File: config.mk
export PLATFORM = asap7
export DESIGN_NAME = addsub_result_stage
export DESIGN_NICKNAME = d
export VERILOG_FILES = /design/src/rtl/addsub_result_stage.sv
export SDC_FILE = /design/constraint.sdc
export NUM_CORES = 1
export LEC_CHECK = 0
export ABC_CLOCK_PERIOD_IN_PS = 250
export BUFFER_PORTS_ARGS = -buffer_cell BUFx2_ASAP7_75t_R
export CAP_MARGIN = 0
export CORE_UTILIZATION = 25
export CORNER = BC
export CTS_CLUSTER_SIZE = 14
export DETAILED_ROUTE_END_ITERATION = 12
export SLEW_MARGIN = 10
export SYNTH_ARGS = -nofsm -noshare
export SYNTH_HDL_FRONTEND = slang
export SYNTH_SLANG_ARGS = --single-unit
File: constraint.sdc
# times in ps, capacitances in fF
create_clock -name clk -period 250 [get_ports clk]
set_input_delay 12.5 -clock clk [delete_from_list [all_inputs] [get_ports clk]]
set_output_delay 12.5 -clock clk [all_outputs]
set_load 2 [all_outputs]
File: src/rtl/addsub_result_stage.sv
// Result stage for a 4-bit adder-subtractor: derives status flags, cross-checks the
// upstream result against a local reference, and buffers entries in a 2-deep FIFO.
module addsub_result_stage (
    input  logic       clk,
    input  logic       rst,
    input  logic       in_valid,
    output logic       in_ready,
    input  logic [3:0] a,
    input  logic [3:0] b,
    input  logic       mode,
    input  logic [3:0] s,
    input  logic       cout,
    output logic       out_valid,
    input  logic       out_ready,
    output logic [3:0] res,
    output logic       flag_c,
    output logic       flag_z,
    output logic       flag_n,
    output logic       flag_v,
    output logic       flag_err,
    output logic [7:0] err_cnt
);

    typedef struct packed {
        logic [3:0] res;
        logic       c;
        logic       z;
        logic       n;
        logic       v;
        logic       err;
    } entry_t;

    entry_t     mem_q [2];
    entry_t     mem_d [2];
    logic       rd_ptr_q, rd_ptr_d;
    logic       wr_ptr_q, wr_ptr_d;
    logic [1:0] count_q, count_d;
    logic [7:0] err_cnt_q, err_cnt_d;

    logic       push;
    logic       pop;
    logic [4:0] ref_sum;
    entry_t     new_entry;
    entry_t     head;

    // Flags are derived from the captured s; the reference sum is used only for the error check.
    always_comb begin
        ref_sum       = {1'b0, a} + {1'b0, b ^ {4{mode}}} + {4'b0000, mode};
        new_entry.res = s;
        new_entry.c   = cout ^ mode;
        new_entry.z   = (s == 4'd0);
        new_entry.n   = s[3];
        new_entry.v   = mode ? ((a[3] != b[3]) && (s[3] != a[3]))
                             : ((a[3] == b[3]) && (s[3] != a[3]));
        new_entry.err = (s != ref_sum[3:0]) || (cout != ref_sum[4]);
    end

    assign in_ready  = (count_q != 2'd2);
    assign out_valid = (count_q != 2'd0);
    assign push      = in_valid && in_ready;
    assign pop       = out_valid && out_ready;

    always_comb begin
        // NOTE: every variable gets a default first so no path leaves it unassigned (no latch).
        mem_d     = mem_q;
        wr_ptr_d  = wr_ptr_q;
        rd_ptr_d  = rd_ptr_q;
        count_d   = count_q;
        err_cnt_d = err_cnt_q;

        if (push) begin
            mem_d[wr_ptr_q] = new_entry;
            wr_ptr_d        = ~wr_ptr_q;
            if (new_entry.err && (err_cnt_q != 8'hFF)) begin
                err_cnt_d = err_cnt_q + 8'd1;
            end
        end
        if (pop) begin
            rd_ptr_d = ~rd_ptr_q;
        end

        case ({push, pop})
            2'b10:   count_d = count_q + 2'd1;
            2'b01:   count_d = count_q - 2'd1;
            default: count_d = count_q;
        endcase
    end

    // NOTE: sequential state uses non-blocking assignments so all flops update together.
    always_ff @(posedge clk or posedge rst) begin
        if (rst) begin
            // NOTE: storage is reset as well, because the head outputs must read zero during reset.
            mem_q[0]  <= '0;
            mem_q[1]  <= '0;
            rd_ptr_q  <= 1'b0;
            wr_ptr_q  <= 1'b0;
            count_q   <= 2'd0;
            err_cnt_q <= 8'd0;
        end else begin
            mem_q     <= mem_d;
            rd_ptr_q  <= rd_ptr_d;
            wr_ptr_q  <= wr_ptr_d;
            count_q   <= count_d;
            err_cnt_q <= err_cnt_d;
        end
    end

    assign head     = mem_q[rd_ptr_q];
    assign res      = head.res;
    assign flag_c   = head.c;
    assign flag_z   = head.z;
    assign flag_n   = head.n;
    assign flag_v   = head.v;
    assign flag_err = head.err;
    assign err_cnt  = err_cnt_q;

endmodule

After elaboration in Yosys (flattened, before gate mapping)

Cells that the tools add are included.

Output and inout bits: 19
Bits of input ports: 18
Flip-flop bits (word level): 30
Word-level logic and storage cells: 58

$lt $le $gt $ge: 3
Add/sub/neg operators: 5
Bitwise logic cells: 6
Equality and inequality tests: 9
Reduce and logical (&&, ||, !) cells: 11
Multiplexer cells: 8

Operators by type and width:

| kind                | count |
|---|---|
| $mux 9              | 4 |
| $bwmux 18           | 1 |
| $demux 9 s1         | 1 |
| $add 8x1->8 const B | 1 |
| $ne 8x8->1 const B  | 1 |
| $logic_and 1x1->1   | 6 |
| $add 4x4->5         | 1 |
| $add 5x1->5         | 1 |
| $ge 2x2->1 const B  | 2 |
| $logic_not 4->1     | 1 |
| $ne 4x4->1          | 1 |
| $not 1->2           | 2 |
| $pmux 2 s2          | 1 |
| $reduce_bool 2->1   | 2 |
| $xor 4x4->4         | 1 |
| $ne 1x1->1          | 3 |
| $add 2x1->2 const B | 1 |
| $eq 2x1->1 const B  | 1 |
| $eq 2x2->1 const B  | 1 |
| $lt 2x1->1 const B  | 1 |
| $ne 2x2->1 const B  | 1 |
| $not 1->1           | 2 |
| $reduce_and 2->1    | 1 |
| $sub 2x1->2 const B | 1 |
| 4 further kinds     | 4 |

Longest topological paths before layout

Gate-level depths: netlist (run 1).

Depth in word-level cells: 7
Depth in mapped cells: 10
Gate-level depth less buffers: 9

Worst setup path after synthesis (run 1)

Ideal clock, no wire load.

Kind: reg-to-reg
Start point: register err_cnt_q[0] (netlist: err_cnt[0])
End point: register err_cnt_q[3] (netlist: err_cnt[3])
Buffers on the path: 0
Arrival time: 209.9 ps
Path slack: 25.4 ps
Data required time: 235.3 ps
Cell stages (with the launch flop): 8
Setup time: 14.7 ps
Period minus slack after synthesis: 224.6 ps
Cell sequence: DFFASRHQNx1 > OR3x1 > OR3x1 > OR2x2 > OR3x1 > NAND2x1 > NOR3x1 > XNOR2x2

Word-level cells in the longest chain between the ends: 3
Elaborated cells on any way between the ends: 4
Classes of those cells: add/sub: 1; eq/ne: 1; reduce/logical: 2

Ends and longest elaborated chain:

| what                                                                | RTL line | text |
|---|---|---|
| from (decl)                                                         | 38       | `logic [7:0] err_cnt_q, err_cnt_d;` |
| from (signal assigned)                                              | 104      | `err_cnt_q <= err_cnt_d;` |
| parallel branches: the longest is 3 deep, another holds $add 8x1->8 | -        |  |

Several ways; the timed one is not identified.
A chain may end at the register's enable or synchronous reset.

Worst setup path in the final report (run 1)

Start point: register err_cnt_q[1] (netlist: err_cnt[1])
End point: register err_cnt_q[3] (netlist: err_cnt[3])

Same word-level chain as after synthesis.

==> summary.md, run 1 <==
| Metric | Value |
|---|---|
| First-pass DRT Iterations | `4` |
| DRT iter0 DRCs | `37` |
| DIE HEIGHT | `12.26 um` |
| DR top layer | `M5` |
| Fin crit share | `0.9082` |
| Leak pwr | `16.71 nW` |
| Max IR drop VDD | `6.749 mV` |
| Worst path slowest cell | `DFFASRHQNx1` |
| Crit end category | `register` |
| Die area | `150.2 sq um` |
| CTS clk-pin slew, worst paths | `36 ps` |
| Critical R2R Capture | `err_cnt[3]` |
| Worst-path cell chain | `OR3x1, OR3x1, OR2x2, OR3x1, NAND2x1, NOR3x1, XNOR2x2` |
| Die Wd | `12.26 um` |
| CP Data Required Time | `279 ps` |
| Share of cells above drive strength 1 | `0.3808` |
| Yosys top cell area share | `0.4035` |
| Final min period | `227.1 ps` |
| Wl on M2 | `194 um` |
| FF-to-FF path depth | `7` |
| Slew @ Worst Pin | `175.8 ps` |
| CTS Buf Count | `3` |
| Starting Density | `0.2580` |
| Reg2reg setup slack | `23 ps` |
| Post-detailed-routing wire length | `465 um` |
| Clock tree buffer depth | `2` |
| # nets final | `280` |
| Ports | `37` |
| Worst Hold End | `mem_q[6]` |
| Synth cell types | `30` |
| Post-route DRC | `0` |
| CTS sink count | `28` |
| Worst Path Arrival | `256 ps` |
| Slew Viols, Final | `0` |
| Mean Syn Cell Area | `0.1392 sq um` |
| Seq/Total Area, Yosys | `0.4035` |
| Reg2reg start | `err_cnt[1]` |
| Main area contributors after synthesis | `DFFASRHQNx1 (40%), OA21x2 (9.7%), NAND2x1 (8.0%), XNOR2x2 (6.7%), XNOR2x1 (5.3%)` |
| First-pass GRT wire length | `787 um` |
| Core region area | `102.0 sq um` |
| Synth warn | `1` |
| HPWL after DPL | `369.7 um` |
| GRT Residual Overflow | `0` |
| # placed instances | `322` |
| Core Util, Final | `0.3216` |
| M3 routed WL | `218 um` |
| RSZ-0062 raised after global routing | `no` |
| DR WL M4 | `43 um` |
| Critical path origin | `err_cnt[1]` |
| Area leader, netlist | `DFFASRHQNx1` |
| Crit Path Category | `register to register` |
| GRT Total Usage | `0.03947` |
| Fin. Hold Viols | `0` |
| RePlAce Congestion | `0.5037` |
| Pin count of the biggest net entering global routing | `29` |
| # rows | `37` |
| Vias per std cell | `5.263` |
| Slowest stage delay, CP | `52 ps` |
| Vias in the first global route | `1722` |
| Hold path depth | `3` |
| Area of the mapped netlist | `26.30 sq um` |
| Buffers added on ports | `36` |
| Area grow syn2layout | `24.67%` |
| Worst slew margin | `0.4507` |
| Setup Fix Bufs, Post-CTS | `0` |
| Critical path's most frequent cell | `OR3x1` |
| Non-filler cells in the finished layout | `334` |
| Final hold slack | `2.071 ps` |
| H-Tree Depth | `1` |
| Mapped Cells | `189` |
| Fmax | `4404 MHz` |
| CP Launch Type | `register` |
| CTS tree | `done` |
| Later-pin clock latency in the skew report | `39 ps` |
| Seq cells post-synth | `28` |
| ANT cells | `0` |
| Max-cap violation count | `0` |
| Setup TNS | `0 ps` |
| Min-delay worst type | `primary input to register` |
| CTS root buf | `BUFx2` |
| Fillers | `521` |
| Status | `complete, no violations` |
| Worst Clk Skew | `2.652 ps` |
| Worst-path fanout max | `7` |
| WL/cell | `1.392 um` |
| Cell area power density | `26080 nW/um^2` |
| Vias after detailed routing | `1758` |
| Hold path start | `s[1]` |
| Final setup fails | `0` |
| Antenna violation net count after detailed routing | `0` |
==> synthesized netlist by cell type <==
master	number
XNOR2x1	8
OA211x2	3
AO21x1	13
AND4x1	1
AOI21x1	1
AND3x1	1
INVx1	31
DFFASRHQNx1	28
XNOR2x2	11
TIEHIx1	1
OR5x1	2
XOR2x1	1
AND5x2	1
NAND2x1	24
OR4x1	2
NOR3x1	1
OA21x2	25
BUFx2	4
AND2x2	4
AO32x1	2
OR2x2	2
BUFx3	1
AO22x1	1
AO221x1	1
NOR2x1	3
FAx1	1
OAI21x1	2
OR3x1	10
BUFx6f	1
XOR2x2	3
==> worst max-delay path, delay by kind of cell, from the launching register on <==
| family | cells | cell delay (ps) |
|---|---|---|
| DFF | 1 | 52 |
| and+or+nand+nor | 6 | 141 |
| xor gates and xnor gates | 1 | 23 |
==> registers in the layout (all words and copies together) (netlist names) <==
register and cells:
wr_ptr_q 1, rd_ptr_q 1, err_cnt 8, count_q 2, mem_q 16
==> power by group <==
group | internal [W] | switching (W)
Clock | 0.0000190 | 0.0000518
Sequential | 0.000264 | 0.0000667
Combinational | 0.000250 | 0.000204
Total | 0.000533 | 0.000322
==> stage by stage <==
step / power, W / area [sq um] / setup WS [ps]
2_1_floorplan: 0.0006877 / 27.48 / 25.42
3_3_place_gp: 0.0007897 / 31.92 / 16.97
3_5_place_dp: 0.0007930 / 31.92 / 13.11
4_1_cts: 0.0008659 / 32.72 / 23.73
5_1_grt: 0.0008943 / 32.79 / 15.87
6_report: 0.0008553 / 32.79 / 22.95
==> routing by layer <==
metal,GRT usage,vias up
M1,-,714
M2,0.09391,961
M3,0.07513,72
M4,0.01791,11
M5,0.006357,0
M6,0,0
M7,0,-
==> repair_timing <==
item | in CTS | in global routing
endpoints found under the setup margin | 0 | 0
hold buffers | 7 | 1
gates resized for setup | 0 | 0
hold endpoints to repair | 12 | 2
==> area by class of cell <==
cell class,count,area (sq um),area share
repair buffers,46,3.383,0.1032
tie cells,28,1.225,0.03735
clock inverters,1,0.07290,0.002223
flip-flops and latches,28,10.61,0.3237
clock buffers,3,0.2187,0.006670
well taps,74,2.158,0.06581
multi-input cells,123,13.76,0.4197
inverters,31,1.356,0.04135
==> layout by cell type, fill, tap and decap left out, types with 3 or more instances in the layout <==
master	n
BUFx2	47
INVx1	31
DFFASRHQNx1	28
TIEHIx1	28
OA21x2	25
NAND2x1	24
AO21x1	13
XNOR2x2	11
OR3x1	10
XNOR2x1	8
AND2x2	4
NOR2x1	3
XOR2x2	3
OA211x2	3
==> cell families after synthesis <==
kind of cell,Yosys count,synth area share
compound gates,48,0.1863
xor+xnor,23,0.1452
fa+ha+maj,1,0.007761
buf+inv,37,0.07151
flops,28,0.4035
other cells,1,0.001663
simple gates,51,0.1840
==> worst max path at each step <==
stage / endpoint / depth (start not counted) / slack (ps)
final: err_cnt[3] / 7 / 23
after global routing: err_cnt[3] / 7 / 16
after CTS: err_cnt[3] / 7 / 24
after detailed placement: err_cnt[2] / 10 / 13
after floorplan: err_cnt[3] / 7 / 25
after global placement: err_cnt[2] / 10 / 17
No activity file was read; power rests on OpenSTA's default activity.
==> run 2, diff against run 1 <==
ABC_AREA = 1   (was default)
==> run 2 against run 1 <==
  * Core utilization shrank 0.38 points
  * Clock skew increased by 0.37 ps
  * Count of clock-buffer cells in the layout did not move
  * Area after synthesis rose by 8.6%
  * Critical path depth increased by 2
  * Critical endpoint is now err_cnt[1]
  * Non-clock buffer count up 5
  * Wire length increased by 8.6%
  * Flip-flop and latch count did not move
  * Combinational power is 10% higher
  * Power up 7.4%
  * Worst hold slack lost 0.51 ps
  * Final cell count up 11%
==> summary.md, run 2 <==
| Metric | Value |
|---|---|
| # rows | `39 (+5.4%)` |
| WL/cell | `1.361 um (-2.2%)` |
| Crit end category | `register` |
| Multi-input logic area | `15.50 sq um (+13%)` |
| Slowest stage delay, CP | `53 ps (about the same)` |
| Max FFs per register | `16 (unchanged)` |
| Core Util, Final | `0.3178 (-0.003762)` |
| Mean Syn Cell Area | `0.1310 sq um (-5.9%)` |
| DP Worst Slack | `4.837 ps (-8.268 ps)` |
| Max IR drop VDD | `7.347 mV (+8.9%)` |
| Worst path slowest cell | `DFFASRHQNx1` |
| Ports | `37 (unchanged)` |
| Synth cell types | `27 (-10%)` |
| Mapped Cells | `218 (+15%)` |
| Overall power | `0.0009183 W (+7.4%)` |
| ANT cells | `0 (unchanged)` |
| Worst-path fanout max | `6 (-1)` |
| RePlAce Congestion | `0.4995 (-0.83%)` |
| Post-detailed-routing wire length | `505 um (+8.6%)` |
| Starting Density | `0.2550 (-0.002992)` |
| Buffers added on ports | `36 (unchanged)` |
| Worst Clk Skew | `3.018 ps (+0.3660 ps)` |
| Vias per std cell | `5.315 (+0.99%)` |
| Fillers | `570 (+9.4%)` |
| Worst Path Arrival | `249 ps (-7 ps)` |
| Min-delay worst type | `primary input to register` |
| CTS root buf | `BUFx4` |
| Pin count of the biggest net entering global routing | `29 (unchanged)` |
| Antenna violation net count after detailed routing | `0 (unchanged)` |
| Seq/Total Area, Yosys | `0.3716 (-0.03193)` |
| Most frequent cell after synthesis | `INVx1` |
| CTS clk-pin slew, worst paths | `23 ps (-13 ps)` |
| Synth warn | `1 (unchanged)` |
| DRT iter0 DRCs | `54 (+46%)` |
| Post-cts resize count | `0 (unchanged)` |
| HPWL after DPL | `419.1 um (+13%)` |
| Final min period | `218.8 ps (-8.232 ps)` |
| Later-pin clock latency in the skew report | `42 ps (+3 ps)` |
| Most frequent cells in the layout | `BUFx2 (45), INVx1 (38), DFFASRHQNx1 (28), TIEHIx1 (28), AO21x1 (27)` |
| First-pass GRT wire length | `881 um (+12%)` |
| Main area contributors after synthesis | `DFFASRHQNx1 (37%), AO21x1 (8.3%), NOR2x1 (8.0%), OAI21x1 (6.9%), XOR2x2 (6.7%)` |
| CTS sink count | `28 (unchanged)` |
| Worst slew margin | `0.4479 (-0.002822)` |
| Slew Viols, Final | `0 (unchanged)` |
| CP Data Required Time | `280 ps (about the same)` |
| Die Wd | `12.69 um (+3.5%)` |
| Area grow syn2layout | `24.66% (about the same)` |
| Status | `complete, no violations` |
| Leak pwr | `17.22 nW (+3.1%)` |
| Worst-path cell chain | `INVx1, NAND2x1, AND2x2, INVx1, AOI21x1, INVx1, AOI21x1, NAND2x1, NAND2x1` |
| First-pass DRT Iterations | `2 (-2)` |
| Vias after detailed routing | `1972 (+12%)` |
| Area of the mapped netlist | `28.56 sq um (+8.6%)` |
| H-Tree Depth | `1 (unchanged)` |
| CP Launch Type | `register` |
| Final setup fails | `0 (unchanged)` |
| Area leader, netlist | `DFFASRHQNx1` |
| RSZ-0062 raised after global routing | `no` |
| DIE HEIGHT | `12.69 um (+3.5%)` |
| Post-synth top cells | `INVx1 (38), DFFASRHQNx1 (28), AO21x1 (27), NOR2x1 (26), OAI21x1 (17)` |
| Seq. cell area | `10.61 sq um (unchanged)` |
| Slew @ Worst Pin | `176.7 ps (+0.9030 ps)` |
| Setup TNS | `0 ps (unchanged)` |
| Crit Path Category | `register to register` |
| CTS tree | `done` |
| Setup Fix Bufs, Post-CTS | `0 (unchanged)` |
| Seq cells post-synth | `28 (unchanged)` |
| CTS Buf Count | `3 (unchanged)` |
| Share of cells above drive strength 1 | `0.2867 (-0.09408)` |
| Clock tree buffer depth | `2 (unchanged)` |
| Commonest non-fill, non-tap cell in the layout | `BUFx2` |
| Yosys top cell area share | `0.3716 (-0.03193)` |
| Vias in the first global route | `1864 (+8.2%)` |
| Cell area power density | `25790 nW/um^2 (-1.1%)` |
| GRT Residual Overflow | `0 (unchanged)` |
| Final setup margin | `31.18 ps (+8.232 ps)` |
| Post-route DRC | `0 (unchanged)` |
| Max-cap violation count | `0 (unchanged)` |
| Async SR Flop Fraction | `1.000 (unchanged)` |
| Fin. Hold Viols | `0 (unchanged)` |
| Core region area | `112.0 sq um (+9.9%)` |
| Ys flop type | `DFFASRHQNx1` |
| Die area | `161.0 sq um (+7.2%)` |
| # nets final | `313 (+12%)` |
| Hold_buf cts | `9 (+2)` |
| Most flops, register | `mem_q` |
| GRT Total Usage | `0.04116 (+0.001689)` |
| Fin crit share | `0.8753 (-0.03293)` |
| Fmax | `4570 MHz (+3.8%)` |
[run 2: cells by family (layout without fill, tap and decap cells)]
kind of cell             Yosys count  count (layout)  synth area share
adder cells (fa/ha/maj)            1               1          0.007147
AND/OR/NAND/NOR                   59              59            0.1955
XOR/XNOR                          21              21            0.1200
AO/OA/AOI/OAI                     61              61            0.2200
flip-flops                        28              28            0.3716
other                              1              28          0.001531
buffers and inverters             47              95           0.08423
[run 2: layer usage]
| metal | track usage | up-vias | routed length, um | share of wire |
|---|---|---|---|---|
| M2 | 0.09957 | 1082 | 219 | 0.43 |
| M6 | 0 | 0 | 0 | 0 |
| M5 | 0.01242 | 0 | 21 | 0.042 |
| M1 | - | 793 | - | - |
| M3 | 0.07578 | 70 | 233 | 0.46 |
| M7 | 0 | - | 0 | 0 |
| M4 | 0.01448 | 27 | 32 | 0.063 |
[run 2: power by group]
part           switching (W)  leakage, nW  internal (W)  total (W)
Combinational       0.000252         13.7      0.000246   0.000499
Clock              0.0000532        0.277     0.0000314  0.0000846
Sequential         0.0000704         3.21      0.000265   0.000335
[run 2: path summary, 6_finish.rpt]
check                      slack [ps]  cells after the start       start          to
max                                31                      9  count_q[1]  err_cnt[1]
min                                 2                      4        a[3]    mem_q[1]
max reg2reg                        31                      9  count_q[1]  err_cnt[1]
min reg2reg                        38                      1  err_cnt[7]  err_cnt[7]
max in group asynchronous         211                      2         rst    mem_q[3]
min in group asynchronous          12                      2         rst  err_cnt[5]
[run 2: layout make-up]
type,count,area share
Tap cell,78,0.06388
Tie cell,28,0.03440
Inverter,40,0.05078
Timing Repair Buffer,51,0.1069
Clock inverter,1,0.002047
Multi-Input combinational cell,142,0.4353
Sequential cell,28,0.2981
Clock buffer,3,0.008599
[run 2: worst max-delay path, delay by kind of cell (launching register included)]
family | cells | cell delay (ps)
buffers and inverters | 3 | 37
DFF | 1 | 52
AOI/OAI and AO/OA | 2 | 49
and+or+nand+nor | 4 | 66
[run 2: per-stage QoR]
| stage | hold slack (ps) | cell area, sq um | cells |
|---|---|---|---|
| 3_3_place_gp | 33.72 | 34.57 | 358 |
| 3_5_place_dp | 34.07 | 34.57 | 358 |
| 6_report | 1.564 | 35.60 | 371 |
| 2_1_floorplan | 15.42 | 29.74 | 245 |
| 4_1_cts | 0.9068 | 35.60 | 371 |
| 5_1_grt | 1.374 | 35.60 | 371 |
==> run 3, diff against run 2 <==
CORE_MARGIN = 2   (was default)
CORE_UTILIZATION = 45   (was 25)
PLACE_DENSITY = 0.67   (was default)
==> run 3 against run 2 <==
  * Final cell count is 7.3% lower
  * Wire length is 1.8% lower
  * First-iteration DRC count is 37% higher
  * Critical path depth is 2 lower
  * Fmax hardly changed
  * Highest routed layer unchanged
  * Sequential share of layout area is 0.96 points higher
  * Count of clock-buffer cells in the layout stayed put
  * Core utilization is 26 points higher
  * Largest power group unchanged
  * Setup slack worse by 0.20 ps
  * Clock skew is 0.92 ps higher
  * Clock power is 24% lower
==> summary.md, run 3 (synthesis gave the netlist of run 2 again) <==
| Metric | Value |
|---|---|
| H-Tree Depth | `1 (unchanged)` |
| HPWL after DPL | `414 um (-1.2%)` |
| Reg2reg setup slack | `31 ps (about the same)` |
| Buffers added on ports | `36 (unchanged)` |
| Post-cts resize count | `0 (unchanged)` |
| DRT iter0 DRCs | `74 (+37%)` |
| Most frequent cells in the layout | `BUFx2 (45), INVx1 (38), DFFASRHQNx1 (28), TIEHIx1 (28), AO21x1 (27)` |
| Commonest non-fill, non-tap cell in the layout | `BUFx2` |
| Crit Path Category | `register to register` |
| CP Launch Type | `register` |
| Pin count of the biggest net entering global routing | `29 (unchanged)` |
| Slew @ Worst Pin | `173.8 ps (-2.881 ps)` |
| Core Util, Final | `0.5788 (+0.2609)` |
| Share of cells above drive strength 1 | `0.2743 (-0.01238)` |
| Most flops, register | `mem_q` |
| Fmax | `4566 MHz (about the same)` |
| Later-pin clock latency in the skew report | `38 ps (-4 ps)` |
| Die Wd | `11.97 um (-5.7%)` |
| Cell area power density | `25970 nW/um^2 (+0.69%)` |
| Final setup fails | `0 (unchanged)` |
| First-pass DRT Iterations | `2 (unchanged)` |
| Hold path start | `s[1]` |
| Worst slew margin | `0.4569 (+0.009004)` |
| ANT cells | `0 (unchanged)` |
| RSZ-0062 raised after global routing | `no` |
| Hold path depth | `3 (-1)` |
| Clock tree buffer depth | `2 (unchanged)` |
| Core region area | `59.60 sq um (-47%)` |
| # nets final | `309 (-1.3%)` |
| Die area | `143.2 sq um (-11%)` |
| DIE HEIGHT | `11.97 um (-5.7%)` |
| Vias per std cell | `5.523 (+3.9%)` |
| Worst Clk Skew | `3.942 ps (+0.9236 ps)` |
| # rows | `28 (-28%)` |
| Antenna violation net count after detailed routing | `0 (unchanged)` |
| Ports | `37 (unchanged)` |
| Max-cap violation count | `0 (unchanged)` |
| Area grow syn2layout | `20.78%` |
| RePlAce Congestion | `0.5583 (+12%)` |
| Vias in the first global route | `1797 (-3.6%)` |
| CP Data Required Time | `275 ps (-5 ps)` |
| Fin crit share | `0.8761 (about the same)` |
| DP Worst Slack | `1.637 ps (-3.200 ps)` |
| Min-delay worst type | `primary input to register` |
| CTS root buf | `BUFx2` |
| Slew Viols, Final | `0 (unchanged)` |
| Max FFs per register | `16 (unchanged)` |
| Worst-path fanout max | `6 (unchanged)` |
| Post-route DRC | `0 (unchanged)` |
| Status | `complete, no violations` |
| Critical R2R Capture | `err_cnt[3]` |
| Setup TNS | `0 ps (unchanged)` |
| First-pass GRT wire length | `816 um (-7.4%)` |
| Final min period | `219.0 ps (+0.1983 ps)` |
| CTS Buf Count | `3 (unchanged)` |
| Starting Density | `0.4792 (+0.2242)` |
| Leak pwr | `16.87 nW (-2.0%)` |
| CTS tree | `done` |
| GRT Residual Overflow | `0 (unchanged)` |
| Crit end category | `register` |
| GRT Total Usage | `0.04339 (+0.002226)` |
| CTS clk-pin slew, worst paths | `32 ps (+9 ps)` |
| Worst Path Arrival | `244 ps (-5 ps)` |
| Fin. Hold Viols | `0 (unchanged)` |
| FF-to-FF path depth | `7 (-2)` |
| Max IR drop VDD | `4.519 mV (-38%)` |
| Reg2reg start | `err_cnt[1]` |
| Vias after detailed routing | `1900 (-3.7%)` |
| CTS sink count | `28 (unchanged)` |
| Final setup margin | `30.98 ps (-0.1983 ps)` |
| Post-detailed-routing wire length | `496 um (-1.8%)` |
| WL/cell | `1.442 um (+5.9%)` |
| Worst Hold End | `mem_q[15]` |
-- run 3: worst max-delay path, stage by stage (launching register included) --
cell and delay, ps:
DFFASRHQNx1 55, NOR2x1 18, AND3x1 29, AND4x1 30, AOI21x1 22, NAND2x1 16
AOI21x1 9, XOR2x2 24
-- run 3: worst max path at each step --
stage               startpoint    endpoint  slack, ps  cells past startpoint
global placement          mode  err_cnt[1]          6                     13
CTS                 count_q[1]  err_cnt[6]         33                      9
detailed placement        mode  err_cnt[6]          2                     13
finish              err_cnt[1]  err_cnt[3]         31                      7
global route        count_q[1]  err_cnt[1]         23                      9
floorplan                 mode  err_cnt[1]         13                     13
-- run 3: power breakdown --
group,switching (W),total (W),internal [W]
sequential,0.0000712,0.000336,0.000265
clock,0.0000475,0.0000641,0.0000166
combinational,0.000251,0.000496,0.000245
-- run 3: what timing repair did --
action,CTS,global route
hold buffers,5,1
hold endpoints to repair,10,1
setup buffers,0,0
-- run 3: metal layers --
metal  up-vias  track usage  wire [um]
M1         782            -          -
M4          21      0.01886         44
M6           0            0          0
M2        1015      0.09719        203
M3          82      0.08310        224
M7           -            0          0
M5           0      0.01291         23
-- run 3: area by class of cell --
cell class	instances	area, sq um
fillers	353	25.11
flip-flops and latches	28	10.61
inverters	40	1.808
well taps	56	1.633
tie cells	28	1.225
repair buffers	47	3.499
clock buffers	3	0.2187
multi-input cells	142	15.50
-- run 3: stage by stage --
stage               instances  hold WS [ps]  power (W)  area, sq um
global placement          335         33.30  0.0008375        33.84
detailed placement        335         33.22  0.0008427        33.84
floorplan                 245         15.42  0.0007379        29.74
finish                    344         1.662  0.0008958        34.50
CTS                       343        0.2054  0.0009063        34.42
global route              344        0.6702  0.0009348        34.50
